==> src/rtl/bcd_seq_ctrl.sv <==
// bcd_seq_ctrl
//   Arbitrates between two requesters (A/B) and sequences an external
//   digit-serial binary-to-BCD converter.
//   The converter needs 3 cycles of settling for the top digit. It needs
//   4 cycles between later digits. The block walks it through 8 digits,
//   most significant first, and collects them in a shadow register.
//   It then publishes the full result atomically with a one-cycle done
//   pulse.
//
// Ports
//   SYS_clk, SYS_rst    clock, async active-high reset
//   req_a/req_b         conversion requests, held until acked
//   bin_a/bin_b [25:0]  operands, valid while the matching req is high
//   ack_a/ack_b         combinational acceptance pulses
//   busy                conversion in progress
//   done, done_id       result-valid pulse and its requester (0=A, 1=B)
//   bcd_out [31:0]      packed BCD result, digit 7 in bits [31:28]
//   blank [7:0]         leading-zero mask; bit 0 is never set
//   cvt_bin_en          converter start pulse
//   cvt_bin_in [25:0]   operand held for the converter
//   cvt_next            converter step-to-next-digit pulse
//   cvt_dec [3:0]       current digit from the converter
module bcd_seq_ctrl (
  input  logic        SYS_clk,
  input  logic        SYS_rst,
  input  logic        req_a,
  input  logic        req_b,
  input  logic [25:0] bin_a,
  input  logic [25:0] bin_b,
  output logic        ack_a,
  output logic        ack_b,
  output logic        busy,
  output logic        done,
  output logic        done_id,
  output logic [31:0] bcd_out,
  output logic [7:0]  blank,
  output logic        cvt_bin_en,
  output logic [25:0] cvt_bin_in,
  output logic        cvt_next,
  input  logic [3:0]  cvt_dec
);

  typedef enum logic [1:0] {S_IDLE, S_START, S_WAIT, S_CAPT} state_t;

  state_t      state, state_nx;
  logic [2:0]  dig_idx;
  logic [2:0]  wait_cnt;
  logic        prio_b;     // 1: B wins a tie (A was served last)
  logic        cur_id;     // requester of the conversion in flight
  logic [31:0] shadow;
  logic        grant_a, grant_b, accept;

  // Bit k is set when digit k and every higher digit are zero.
  // A zero result still shows its units digit, so bit 0 stays clear.
  function automatic logic [7:0] blank_mask(input logic [31:0] v);
    logic z;
    blank_mask = 8'h00;
    z = 1'b1;
    for (int k = 7; k >= 1; k--) begin
      z = z & (v[4*k +: 4] == 4'd0);
      blank_mask[k] = z;
    end
  endfunction

  assign grant_a = req_a & (~req_b | ~prio_b);
  assign grant_b = req_b & (~req_a | prio_b);
  assign accept  = (state == S_IDLE) & (req_a | req_b);

  always_ff @(posedge SYS_clk or posedge SYS_rst) begin
    if (SYS_rst) state <= S_IDLE;
    else         state <= state_nx;
  end

  always_comb begin
    state_nx   = state;
    ack_a      = 1'b0;
    ack_b      = 1'b0;
    cvt_bin_en = 1'b0;
    cvt_next   = 1'b0;
    case (state)
      S_IDLE: begin
        if (accept) begin
          ack_a    = grant_a;
          ack_b    = grant_b;
          state_nx = S_START;
        end
      end
      S_START: begin
        cvt_bin_en = 1'b1;
        state_nx   = S_WAIT;
      end
      // The counter reaches zero on the transition into CAPT.
      S_WAIT: begin
        if (wait_cnt <= 3'd1) state_nx = S_CAPT;
      end
      S_CAPT: begin
        if (dig_idx != 3'd0) begin
          cvt_next = 1'b1;
          state_nx = S_WAIT;
        end else begin
          state_nx = S_IDLE;
        end
      end
      default: state_nx = S_IDLE;
    endcase
  end

  always_ff @(posedge SYS_clk or posedge SYS_rst) begin
    if (SYS_rst) begin
      busy       <= 1'b0;
      done       <= 1'b0;
      done_id    <= 1'b0;
      bcd_out    <= 32'h0;
      blank      <= 8'hFE;
      cvt_bin_in <= 26'h0;
      dig_idx    <= 3'd7;
      wait_cnt   <= 3'd0;
      prio_b     <= 1'b0;
      cur_id     <= 1'b0;
      shadow     <= 32'h0;
    end else begin
      done <= 1'b0;
      case (state)
        S_IDLE: begin
          if (accept) begin
            cvt_bin_in <= grant_b ? bin_b : bin_a;
            cur_id     <= grant_b;
            prio_b     <= grant_a;
            busy       <= 1'b1;
            dig_idx    <= 3'd7;
          end
        end
        S_START: wait_cnt <= 3'd3;
        S_WAIT:  wait_cnt <= wait_cnt - 3'd1;
        S_CAPT: begin
          shadow[{dig_idx, 2'b00} +: 4] <= cvt_dec;
          if (dig_idx != 3'd0) begin
            dig_idx  <= dig_idx - 3'd1;
            wait_cnt <= 3'd4;
          end else begin
            // The last digit bypasses the shadow, so the whole result lands at once.
            bcd_out <= {shadow[31:4], cvt_dec};
            blank   <= blank_mask({shadow[31:4], cvt_dec});
            done_id <= cur_id;
            done    <= 1'b1;
            busy    <= 1'b0;
            dig_idx <= 3'd7;
          end
        end
        default: ;
      endcase
    end
  end

endmodule

==> config.mk <==
export PLATFORM = asap7
export DESIGN_NAME = bcd_seq_ctrl
export DESIGN_NICKNAME = d
export VERILOG_FILES = /design/src/rtl/bcd_seq_ctrl.sv
export SDC_FILE = /design/constraint.sdc
export NUM_CORES = 1
export LEC_CHECK = 0
export BUFFER_PORTS_ARGS = -buffer_cell BUFx2_ASAP7_75t_R
export CAP_MARGIN = 20
export CORE_MARGIN = 1
export CORE_UTILIZATION = 60
export CORNER = TC
export CTS_CLUSTER_SIZE = 10
export DETAILED_ROUTE_END_ITERATION = 8
export PLACE_DENSITY = 0.88
export SLEW_MARGIN = 20
export SYNTH_ARGS = -nofsm -noshare
export SYNTH_HDL_FRONTEND = slang
export SYNTH_SLANG_ARGS = --single-unit
==> constraint.sdc <==
# times in ps, capacitances in fF
create_clock -name SYS_clk -period 950 [get_ports SYS_clk]
set_input_delay 0 -clock SYS_clk [delete_from_list [all_inputs] [get_ports SYS_clk]]
set_output_delay 0 -clock SYS_clk [all_outputs]
set_load 2 [all_outputs]
==> results.md, run 1 <==
Run status:
- The run finished, with violations left.
- The checks that failed: hold timing.

Timing:
- The final count of hold timing violations came to 4.
- The measured slew at the worst slew-check pin is 230 ps.
- Setup repair after global routing left no endpoint under its margin.
- The headroom to the max-slew limit is 28.1%.
- The max-slew violation total from the final report is 0.
- Timing would allow up to 2530 MHz.
- The aggregate negative setup slack is 0 ps.
- After layout, the worst path uses about two fifths of the clock period.
- The maximum clock skew at final layout is ~6.2 ps.
- The worst-case hold slack is -6.54 ps.
- The minimum clock period is 396 ps.
- Setup violations remaining at the end of the flow were counted as 0.

Clocking:
- The total clock sinks is 106.
- The number of buffers created by CTS is 9.
- The maximum level of the CTS H-tree is 3.
- TritonCTS built the clock tree.
- Buffers added to address setup during post-CTS repair amount to 0.
- The later-pin clock latency in the skew report is 67 ps.
- The clock passes through at most 2 buffers.
- The tree is rooted in a BUFx4_ASAP7_75t_R.
- The clock transition at the registers of the reported paths is 29 ps.

Synth:
- Among all flip-flop cells after synthesis, the most frequent one is DFFASRHQNx1_ASAP7_75t_R.
- In the synthesized netlist, the number of instances is 507.
- The fraction of post-synthesis cell area in the top cell type by area is 51.9%.
- The simple logic cell fraction of the synthesized area is just over 20%.
- The average instance area after synthesis is 0.153 um2.
- For this run, asynchronously set or reset flops after synthesis account for 100%.
- Of all cell types, the one taking the most synthesized area is DFFASRHQNx1_ASAP7_75t_R.
- Sorting the synthesized cells by how often they occur yields DFFASRHQNx1_ASAP7_75t_R (106), INVx1_ASAP7_75t_R (78), OA21x2_ASAP7_75t_R (58), AND2x2_ASAP7_75t_R (56), NAND2x1_ASAP7_75t_R (49).
- The synthesized-area fraction occupied by adder cells is 0%.
- The leading cell type by number of instances after synthesis is DFFASRHQNx1_ASAP7_75t_R.
- For this run, the number of Yosys warnings is 1.
- The count of distinct cell types in the synthesized netlist is 34.
- By area the synthesized netlist is led by DFFASRHQNx1_ASAP7_75t_R (52%), OA21x2_ASAP7_75t_R (7.7%), OA31x2_ASAP7_75t_R (7.3%).
- The post-synthesis sequential area ratio is 51.9%.
- The parity-gate share of the synthesized area counting xor and xnor cells is 0%.
- Synthesis inferred 106 register bits.
- The synthesized-area fraction occupied by ao, oa, aoi and oai cells is between 15 and 20%.
- The main combinational cell family by area after synthesis is simple AND/OR/NAND/NOR gates.
- The area of the mapped netlist is 77.4 um2.

Setup path:
- The critical-path cell with the highest stage delay is DFFASRHQNx1_ASAP7_75t_R.
- STA puts the critical path data arrival time at 446 ps.
- The largest driver fanout on the critical path is 61.
- The worst setup path is launched from a register.
- Tracing the worst setup path back leads to its startpoint at dig_idx[0].
- The count of buffering cells on the critical path with inverters included is 1.
- On the worst path, the slowest cell contributes a delay of 86 ps.
- The setup path with the least slack is of type register to register.
- The signal on the critical path passes through AND3x1 -> NAND2x2 -> INVx3 -> AND3x1 -> AO21x2.
- In this run the critical register-to-register path is launched from dig_idx[0].
- Broken down by cell family, the worst path's largest delay share belongs to simple AND/OR/NAND/NOR gates.
- The cell count along the critical path is 5.
- The worst reg-to-reg path cell count is 5.
- The required time of the critical path is 1000 ps.
- In this design, the critical path's most frequently occurring cell is AND3x1_ASAP7_75t_R.
- The worst setup path is captured at a register.

Power:
- The design draws 0.596 mW.
- Combinational logic is responsible for 47.4% of the overall power.
- The fraction of power consumed by sequential logic is 40.3%.
- The clock network is responsible for 12.3% of the overall power.
- The proportion of total power due to net switching is 34.7%.
- The static leakage power is a little over 70 nW.
- Internal power comes to 0.389 mW.
- The worst-case IR drop observed on VDD is about 3.5 mV.
- The power dissipated by switching net loads is between 0.2 and 0.25 mW.
- Dividing total power by cell area gives a power density of 5830 nW/um2.

GRT:
- The largest net degree at the start of global routing is 65.
- The aggregate global routing overflow is 0.
- The number of global-route vias before repair was 5,654.
- The overall track demand over capacity in global routing is 12.7%.
- The first global-routing pass estimated 2.83 mm of wire.

Layout:
- The relative area change from synthesis to final layout is 32.1%.
- Cells with a size suffix above 1 make up 53.2% of the layout.
- The count of nets after finishing is 912.
- The number of fillers in the final layout is 464.
- The post-route cell area is 102 um2.
- The antenna cell count is 0.

Floorplanning:
- The die outline height is 13.4 um.
- The full die area is 178 um2.
- In this run the standard cell core region covers around 120 um2.
- The initial utilization of the core area, before any placement, comes to 61.9%.
- The overall die width is 13.4 um.
- In this run the count of I/O pins placed on the die edge is between 100 and 150.
- After floorplanning, the core was divided into 41 placement rows.

Hold path:
- The worst hold path belongs to the class primary input to asynchronous set/reset pin.

Placed design:
- Detailed placement finished with a half-perimeter wire length of 1.10 mm.
- Input and output buffers added on the ports amount to 131.
- The post-placement cell area is 91.0 um2.
- The congestion estimate from routability-driven global placement came to around 0.59.

Routing:
- Across all layers, the routed design uses 6,093 vias.
- The first detailed-routing pass took 4 iterations.
- The antenna violation net count after detailed routing is 0.
- The average routed wire per standard cell is 2.01 um.
- The remaining design rule violation count is 0.
- For this block, the initial DRC count from the detailed router was 83.
- Using the TritonRoute via totals, the vias-per-cell ratio works out to 6.49.
- The final layout contains routed wiring with a total length of about 1.9 mm.

Run:
- Max-cap violations in this run came to 0.
==> layout by cell type, fill, tap and decap left out, types with 2 or more instances in the layout <==
master                   instances
AND2x2_ASAP7_75t_R              56
AND3x1_ASAP7_75t_R               5
AND4x1_ASAP7_75t_R               8
AND5x1_ASAP7_75t_R               2
AO21x1_ASAP7_75t_R              21
BUFx2_ASAP7_75t_R              256
BUFx4_ASAP7_75t_R                9
BUFx6f_ASAP7_75t_R               3
BUFx8_ASAP7_75t_R                3
DFFASRHQNx1_ASAP7_75t_R        106
INVx1_ASAP7_75t_R               77
INVx3_ASAP7_75t_R                3
NAND2x1_ASAP7_75t_R             49
NOR2x1_ASAP7_75t_R              11
OA211x2_ASAP7_75t_R              2
OA21x2_ASAP7_75t_R              58
OA31x2_ASAP7_75t_R              26
OAI21x1_ASAP7_75t_R              3
OR2x2_ASAP7_75t_R               30
OR3x1_ASAP7_75t_R                3
OR4x1_ASAP7_75t_R                5
TIEHIx1_ASAP7_75t_R            106
==> final timing paths <==
kind	end	slack (ps)
setup / recovery	blank[4]	554
hold / removal	cvt_bin_in[0]	-7
setup reg to reg	blank[4]	554
hold reg to reg	bcd_out[14]	70
max in group asynchronous	blank[6]	785
min in group SYS_clk	cvt_bin_in[18]	5
==> stage by stage <==
| stage | std cells | utilization [%] | setup WS [ps] |
|---|---|---|---|
| 2_1_floorplan | 612 | - | 530 |
| 3_3_place_gp | 796 | 72.8 | 593 |
| 3_5_place_dp | 796 | 72.8 | 585 |
| 4_1_cts | 933 | 81.3 | 579 |
| 5_1_grt | 939 | 81.8 | 553 |
| 6_report | 939 | 81.8 | 554 |
==> worst min-delay path: cells and delay by family <==
kind	cells	cell delay [ps]
buffers and inverters	4	102
==> power by group through the flow <==
stage               registers [mW]  clock network [mW]  logic, mW
floorplan                    0.236                   0      0.196
global placement             0.241                   0      0.241
detailed placement           0.242                   0      0.245
CTS                          0.238              0.0722      0.273
global route                 0.243              0.0770      0.293
finish                       0.240              0.0734      0.283
==> registers in the layout, indices dropped and copies added, names as in the netlist <==
register	cells
busy	1
done_id	1
shadow	28
dig_idx	3
cvt_bin_in	26
cur_id	1
blank	7
bcd_out	32
wait_cnt	3
done	1
state	2
prio_b	1
==> layer usage <==
layer / track usage, % / part of all wire [%] / wire, um
M6: 0 / 0 / 0
M7: 0.193 / 0.16 / 3
M2: 24.6 / 28 / 522
M3: 27.2 / 52 / 988
M4: 4.41 / 14 / 258
M5: 5.91 / 6.3 / 119
==> area by class of cell <==
cell class | count | area [um2] | share of cell area [%]
clock buffer | 13 | 1.52 | 1.48
clock inverter | 3 | 0.262 | 0.257
inverter | 79 | 3.51 | 3.44
multi-input combinational | 290 | 30.6 | 29.9
sequential | 106 | 40.2 | 39.3
tap | 82 | 2.39 | 2.34
tie | 107 | 4.68 | 4.58
timing repair buffer | 259 | 19.1 | 18.7
==> timing repair <==
action / in CTS / in global routing
gates resized for setup: 0 / 0
endpoints found under the setup margin: 0 / 0
hold buffers: 121 / 3
endpoints found under the hold margin: 116 / 10
==> kinds of logic after synthesis <==
family                 after synthesis
AO/OA/AOI/OAI                      117
AND/OR/NAND/NOR                    173
other                                2
flip-flops                         106
buffers and inverters              109
Note: power is estimated with default switching activity, not from simulation.
==> inputs of run 2 (changes only) <==
Settings changed: ABC_AREA set to 1, CORE_UTILIZATION 60 to 55, PLACE_DENSITY 0.88 to 0.82.
Clock period 950 ps to 370 ps, I/O delays scaled along.
==> results.md, run 2 <==
Run status:
- The flow ran to the end, but the final reports show violations.
- The checks that failed: hold timing.

Timing:
- After layout, the minimum clock period comes to 339 ps.
- Based on the critical path, the design can be clocked at up to 2950 MHz.
- Setup total negative slack on the finished layout was measured at 0 ps.
- The worst-case hold slack is -4.55 ps.
- For the final database, setup skew stands at a little over 6 ps.
- The headroom to the max-slew limit is 33.6%.
- The final critical-path setup slack is 31.0 ps.
- Setup repair after global routing left no endpoint under its margin.
- The measured slew at the worst slew-check pin is 213 ps.
- The post-route fraction of the period consumed by the critical path is 91.6%.
- The max-slew violation total from the final report is 0.
- Setup violations remaining at the end of the flow were counted as 0.
- The final count of hold timing violations is 3.

Layout:
- In the layout the commonest cells are BUFx2_ASAP7_75t_R (304), INVx1_ASAP7_75t_R (109), DFFASRHQNx1_ASAP7_75t_R (106), TIEHIx1_ASAP7_75t_R (106), NOR2x1_ASAP7_75t_R (90).
- In the final layout, the multi-input gates occupy 27.1 um2.
- The register ranked first by flip-flop count is bcd_out.
- The fraction of final layout cells sized beyond drive strength 1 is approximately two fifths.
- For this run, the post-layout net count is between 900 and 1,000.
- The final non-filler cell total is about 1,000.
- The number of fillers in the final layout is about 560.
- Leaving out fill and tap cells, the most frequent cell in the layout is BUFx2_ASAP7_75t_R.
- The register with the most flip-flops in the layout has 32 of them.
- The largest registers in the layout are bcd_out: 32 flops, shadow: 28 flops, cvt_bin_in: 26 flops.
- The number of antenna diodes in the final layout is 0.
- The relative area change from synthesis to final layout is 39.7%.
- The sequential cells in the finished layout cover a total of 40.2 um2.
- With fillers left out, the area of the finished cells amounts to approximately 100 um2.

Routing:
- The average routed wire per standard cell is 1.93 um.
- The detail route stage leaves a number of antenna-violating nets equal to 0.
- The final layout contains routed wiring with a total length of 1.97 mm.
- For this block, the via count after detailed routing is 6,429.
- In the routed layout, each cell is associated on average with a via count of 6.30.
- The remaining design rule violation count is 0.
- The first-pass detailed-route iteration total is 4.
- The first routing iteration left 207 violations.

Setup path:
- At the worst endpoint, the required time is around 430 ps.
- The family of cells with the greatest summed delay on the critical path is simple AND/OR/NAND/NOR gates.
- On the critical path, the stage with the largest delay is an instance of DFFASRHQNx1_ASAP7_75t_R.
- The worst reg-to-reg path cell count is 9.
- The nature of the critical path endpoint is a register.
- The largest driver fanout on the critical path is 33.
- On the worst path, the slowest cell contributes a delay of 90 ps.
- The worst setup path is launched from a register.
- The startpoint identified for the worst register-to-register timing path is state[0].
- The type of the worst setup path is register to register.
- The worst flop-to-flop path endpoint is wait_cnt[1].
- The number of buffers and inverters on the critical path is 3.
- The signal on the critical path passes through INVx2 -> NAND2x2 -> NOR2x2 -> INVx3 -> NOR2x2 -> INVx4 -> AND2x4 -> NOR2x1 -> AO21x1.
- STA puts the critical path data arrival time at approximately 400 ps.
- The cell seen most often among critical-path stages is NOR2x2_ASAP7_75t_R.
- Setup slack on the worst reg-to-reg path comes out at 31 ps.

GRT:
- The busiest metal layer after global routing is M3.
- The M4 layer usage reported by global route is 3.39%.
- Global routing finished with a remaining overflow of 0.
- The number of global-route vias before repair was roughly 6,300.
- Global routing consumed, on the M2 layer, 24.7% of the routing resources.
- Entering global routing, the biggest net connects 63 pins.
- For this run, global-route usage on M3 was measured as 30.5%.
- The overall track demand over capacity in global routing is 13.2%.
- The first-pass GRT wire length is between 3 and 4 mm.

Placed design:
- The placed instance count is about 830.
- The post-placement cell area is between 80 and 90 um2.
- Prior to clock tree synthesis, the placed netlist has a worst setup slack of 43.3 ps.
- Detailed placement ended at an HPWL of ~1.1 mm.
- The congestion estimate from routability-driven global placement came to approximately 0.56.
- Port buffering added ~130 buffers.

Power:
- The fraction of power consumed by sequential logic is between 40% and 50%.
- Internal power comes to 0.893 mW.
- In this run, the clock network consumes 14.8% of the power.
- The share of total power in combinational logic is 43.5%.
- The proportion of total power due to net switching is 37.3%.
- The power density normalized to cell area is 13,600 nW/um2.
- The maximum resistive drop on vdd is slightly below 6 mV.
- The power dissipated by switching net loads is 0.530 mW.
- Total power for the finished layout comes to roughly 1.4 mW.
- In this run the static leakage power is 73.1 nW.

Clocking:
- The library cell used as clock root buffer is BUFx4_ASAP7_75t_R.
- The clock transition at the registers of the reported paths is roughly 32 ps.
- At the later pin of the worst-skew pair, clock insertion delay measures 67 ps.
- The CTS tree is done.
- No sink is reached through more buffers than the 2 on the longest clock path.
- In this run, CTS created clock tree buffers numbering 9.
- Post-CTS repair changed the size of 0 cells.
- In this run the number of H-tree levels came out at 3.
- The total clock sinks is 106.

Synth:
- The synthesized instance count is 528.
- In the synthesized netlist the dominant register cell turns out to be DFFASRHQNx1_ASAP7_75t_R.
- The average instance area after synthesis is around 0.14 um2.
- The largest area contributor in the synthesized netlist is DFFASRHQNx1_ASAP7_75t_R.
- The leading cell type by number of instances after synthesis is INVx1_ASAP7_75t_R.
- The area of the mapped netlist is 74.8 um2.
- Sequential cells were found to cover between 50% and 60% of the synthesized design area.
- The fraction of post-synthesis cell area in the top cell type by area is 53.7%.
- The register bit total from synthesis is between 100 and 150.
- The synthesized netlist contains 30 unique library cells.
- Yosys attributes the largest share of cell area to DFFASRHQNx1_ASAP7_75t_R (54%), NOR2x1_ASAP7_75t_R (11%), AO21x1_ASAP7_75t_R (10%).
- The yosys synthesis warning count is 1.
- In the synthesized netlist the async set-or-reset flop fraction comes to 100%.
- In the synthesized netlist, the cells that appear most often are INVx1_ASAP7_75t_R (110), DFFASRHQNx1_ASAP7_75t_R (106), NOR2x1_ASAP7_75t_R (90), AO21x1_ASAP7_75t_R (89), NAND2x1_ASAP7_75t_R (30).

Floorplanning:
- The die is between 10 and 15 um tall.
- The full die area is 187 um2.
- The placeable core region is 132 um2.
- The overall die width is 13.7 um.
- After floorplanning, the core was divided into 42 placement rows.
- 133 I/O pins were placed.
- The effective utilization at floorplan is 56.8%.

Run:
- The tool flagged a number of max-cap violations equal to 0.

Hold path:
- The min-delay analysis places its worst path in the category primary input to asynchronous set/reset pin.
==> run 2: cell count changes after synthesis, sizes merged, moves of 5 or more <==
cell	change
NOR2	+80
OA21	-42
OR2	-30
AO21	+67
OAI22	+26
BUF	-5
OA31	-26
NAND2	-19
AND2	-53
INV	+36
AND4	-7
==> run 2: how the worst max path moves through the flow <==
stage,start,cells after the start,end,slack [ps]
floorplan,state[0],8,cvt_bin_in[10],118
global placement,state[0],9,wait_cnt[2],52
detailed placement,state[1],9,wait_cnt[0],43
CTS,state[1],9,wait_cnt[1],39
global route,state[1],9,wait_cnt[1],23
finish,state[0],9,wait_cnt[1],31
==> run 2: timing repair <==
action | 4_1_cts | 5_1_grt
hold buffers | 171 | 2
hold endpoints to repair | 110 | 6
setup buffers | 0 | 0
==> run 2: layout make-up <==
type	count	share of cell area (%)
tie	107	4.48
tap	84	2.34
timing repair buffer	312	21.9
inverter	115	4.95
multi-input combinational	280	25.9
clock inverter	2	0.153
clock buffer	14	1.80
sequential	106	38.4
==> run 2: tightest hold or removal path, stage by stage <==
cell and delay [ps]:
BUFx2_ASAP7_75t_R 15, BUFx2_ASAP7_75t_R 17, BUFx2_ASAP7_75t_R 19, INVx3_ASAP7_75t_R 56
==> run 2: kinds of logic (layout without fill, tap and decap cells) <==
logic type / Yosys count / in the layout / share of synthesized area [%]
AO/OA/AOI/OAI: 138 / 138 / 18.8
XOR/XNOR: 2 / 2 / 0.429
buffers and inverters: 140 / 443 / 9.90
flip-flops: 106 / 106 / 53.7
other: 2 / 107 / 0.117
AND/OR/NAND/NOR: 140 / 140 / 17.0
==> run 2: power groups by stage <==
stage / combinational (mW) / clock [mW] / sequential (mW)
final: 0.619 / 0.210 / 0.594
after global placement: 0.506 / 0 / 0.594
after detailed placement: 0.514 / 0 / 0.595
after floorplan: 0.391 / 0 / 0.579
after CTS: 0.598 / 0.207 / 0.587
after global routing: 0.642 / 0.220 / 0.600
==> run 2: per-stage QoR <==
step / hold WS [ps] / util, %
floorplan: 6.50 / -
global placement: 24.3 / 68.3
detailed placement: 24.7 / 68.3
CTS: 0.534 / 79.3
global route: 0.485 / 79.4
finish: -4.55 / 79.4
==> run 2: metal layers <==
metal,vias up,wire length [um],share of wire [%]
M2,3377,535,27
M4,136,220,11
M6,0,0,0
M7,-,0,0
M5,2,135,6.9
M1,2327,-,-
M3,587,1070,55
==> inputs of run 3 (changes only) <==
Settings changed: ABC_AREA 1 to unset, CTS_BUF_LIST set to BUFx16f_ASAP7_75t_R, PLACE_DENSITY 0.82 to 0.81.
==> results.md, run 3 (synthesis gave the netlist of run 1 again) <==
Routing:
- Summing over every cut layer, the via total after detailed routing is 5,458.
- The total wire length is 1.55 mm.
- Before antenna repair, the detailed router went through 4 iterations.
- The remaining design rule violation count is 0.
- In this run, the number of DRC markers left after iteration 0 of detailed routing was 100.
- Dividing the detail-routed wire length by the instance count gives 1.76 um.
- The count of nets left with antenna violations once routing finished came out at 0.
- In the routed layout, each cell is associated on average with a via count of 6.20.

Layout:
- Cells with a size suffix above 1 make up 49.2% of the layout.
- The final layout contains 849 nets.
- The number of fillers in the final layout is 627.
- The library cells used most frequently in the layout, excluding fill and tap cells, are BUFx2_ASAP7_75t_R (188), DFFASRHQNx1_ASAP7_75t_R (106), TIEHIx1_ASAP7_75t_R (106).
- Summing all flip-flop and latch instances after layout gives 40.2 um2.
- The flip-flop count of the largest register, all copies and words added is 32.
- In the final layout, the registers with the most flip-flops are bcd_out: 32 flops, shadow: 28 flops, cvt_bin_in: 26 flops.
- Summing all multi-input logic gate instances after layout gives around 31 um2.
- More flip-flops sit in one register than any other, and that register is bcd_out.
- The antenna cell count is 0.
- The post-route cell area is 99.5 um2.
- The most common library cell in the layout ignoring fill and taps is BUFx2_ASAP7_75t_R.
- The area growth from synthesis to layout is 28.6%.
- The final non-filler cell total is 880.

GRT:
- Entering global routing, the biggest net connects 53 pins.
- The first-pass GRT wire length is 2.52 mm.
- The overall track demand over capacity in global routing is 10.0%.
- The aggregate global routing overflow is 0.
- The number of global-route vias before repair was 5,319.

Clocking:
- CTS built an H-tree with a depth of 3.
- The later-pin clock latency in the skew report is 48 ps.
- Buffers added to address setup during post-CTS repair amount to 0.
- In this run, post-CTS repair resized a total of 0 instances.
- After clock tree synthesis, the clock-pin slew on the worst setup and hold paths is around 13 ps.
- TritonCTS built the clock tree.
- No sink is reached through more buffers than the 2 on the longest clock path.
- The library cell used as clock root buffer is BUFx16f_ASAP7_75t_R.
- For this design, the CTS-stage hold fixing added 57 buffers.
- The total clock sinks is roughly 110.
- The number of buffers created by CTS is 9.

Floorplanning:
- The floorplan step defined a die boundary enclosing roughly 190 um2.
- After floorplanning, the core was divided into 43 placement rows.
- Once the floorplan was initialized, standard cells occupied 56.4% of the core.
- The die outline height is about 14 um.
- The I/O pin total is 133.
- Measured along the x axis, the die boundary spans around 14 um.
- The placeable core region is 137 um2.

Setup path:
- The startpoint identified for the worst register-to-register timing path is state[0].
- The sort of element at the start of the critical path is a register.
- The largest driver fanout on the critical path is 18.
- The required time of the critical path is 399 ps.
- Data arrives at the worst endpoint at 376 ps.
- The worst setup path is captured at a register.
- By startpoint and endpoint, the worst setup path is classified as register to register.
- The launch point of the worst path is state[0].

Power:
- Per report_power, the clock group accounts for a little under a fifth of the total.
- The total internal power is 1.09 mW.
- The power dissipated by switching net loads is 0.521 mW.
- For this design the ratio of total power to cell area is 16,200 nW/um2.
- Per report_power, the combinational group accounts for 42.8% of the total.
- Summed over all cells, the static leakage comes to 71.9 nW.
- Sequential cells account for 38.5% of the total power.
- The proportion of total power due to net switching is 32.4%.
- IR analysis of the VDD net gives a maximum drop of 6.53 mV.

Timing:
- The aggregate negative setup slack is 0 ps.
- The final count of hold timing violations came to 0.
- Setup repair after global routing left no endpoint under its margin.
- The minimum clock period is about 350 ps.
- For the pin with the worst max-slew slack, the measured transition is 175 ps.
- Derived from the worst setup path, the maximum achievable clock frequency is 2880 MHz.
- The maximum clock skew at final layout is just under 4 ps.
- The final critical-path setup slack is approximately 23 ps.
- Hold is met by 0.713 ps.
- After layout, the worst path uses between 90 and 100% of the clock period.
- The headroom to the max-slew limit is 45.4%.
- Setup violations remaining at the end of the flow were counted as 0.
- The max-slew violation total from the final report was 0.

Placed design:
- The final weighted congestion of routability-driven global placement is 0.556.
- During placement, the flow inserted port buffers numbering 131.
- The setup slack at placement is roughly 32 ps.
- Once detailed placement completed, the half-perimeter wirelength came to around 1.1 mm.
- The placed instance count is 807.
- The post-placement cell area is 92.0 um2.

Hold path:
- The worst min-delay path category is primary input to asynchronous set/reset pin.

Run status:
- The flow ran to the end, and the final reports show no timing, DRC or antenna violations.

Run:
- The count of max-cap constraint violations is 0.
==> run 3: cell types whose count changed in the layout (fill, tap and decap cells not counted), moves of 19 or more <==
cell,change
OA21x2_ASAP7_75t_R,+42
BUFx2_ASAP7_75t_R,-116
OR2x2_ASAP7_75t_R,+30
AO21x1_ASAP7_75t_R,-68
OA31x2_ASAP7_75t_R,+26
NOR2x1_ASAP7_75t_R,-79
OAI22x1_ASAP7_75t_R,-26
INVx1_ASAP7_75t_R,-30
AND2x2_ASAP7_75t_R,+53
NAND2x1_ASAP7_75t_R,+19
==> run 3: final cells by class <==
cell class | instances | area share (%)
clock inverter | 7 | 0.469
clock buffer | 9 | 2.90
sequential | 106 | 40.4
multi-input combinational | 290 | 30.7
timing repair buffer | 196 | 14.8
tap | 86 | 2.52
inverter | 79 | 3.53
tie | 107 | 4.70
==> run 3: layer usage <==
layer  wire length (um)  GRT usage [%]  vias to the layer above
M7                    0              0                        -
M2                  508           21.1                     2925
M3                  774           20.6                      390
M5                   66           3.60                        0
M6                    0              0                        0
M1                    -              -                     2065
M4                  198           4.04                       78
==> run 3: path summary, 6_finish.rpt <==
kind                       cells after the start  slack, ps     endpoint
min in group SYS_clk                           3          7   shadow[30]
setup reg to reg                               6         23  bcd_out[31]
hold / removal                                 3        0.7   shadow[13]
max in group asynchronous                      4        244   dig_idx[0]
hold reg to reg                                2         70     blank[2]
setup / recovery                               6         23  bcd_out[31]
==> run 3: metrics by stage <==
stage               power (mW)  utilization (%)
floorplan                 1.11                -
global placement          1.25             66.7
detailed placement        1.26             67.0
CTS                       1.61             72.5
global route              1.66             72.5
finish                    1.61             72.5
==> run 3: power by group through the flow <==
stage	clock [mW]	sequential, mW	combinational (mW)
after floorplan	0	0.605	0.503
after global placement	0	0.621	0.624
after detailed placement	0	0.623	0.634
after CTS	0.302	0.619	0.690
after global routing	0.313	0.627	0.722
final	0.300	0.619	0.689
==> run 3: worst max-delay path: stages, from the launching register on <==
cell	delay, ps
DFFASRHQNx1_ASAP7_75t_R	90
NOR2x2_ASAP7_75t_R	49
NAND2x2_ASAP7_75t_R	49
INVx3_ASAP7_75t_R	40
BUFx3_ASAP7_75t_R	49
NAND2x1_ASAP7_75t_R	19
OA21x2_ASAP7_75t_R	24
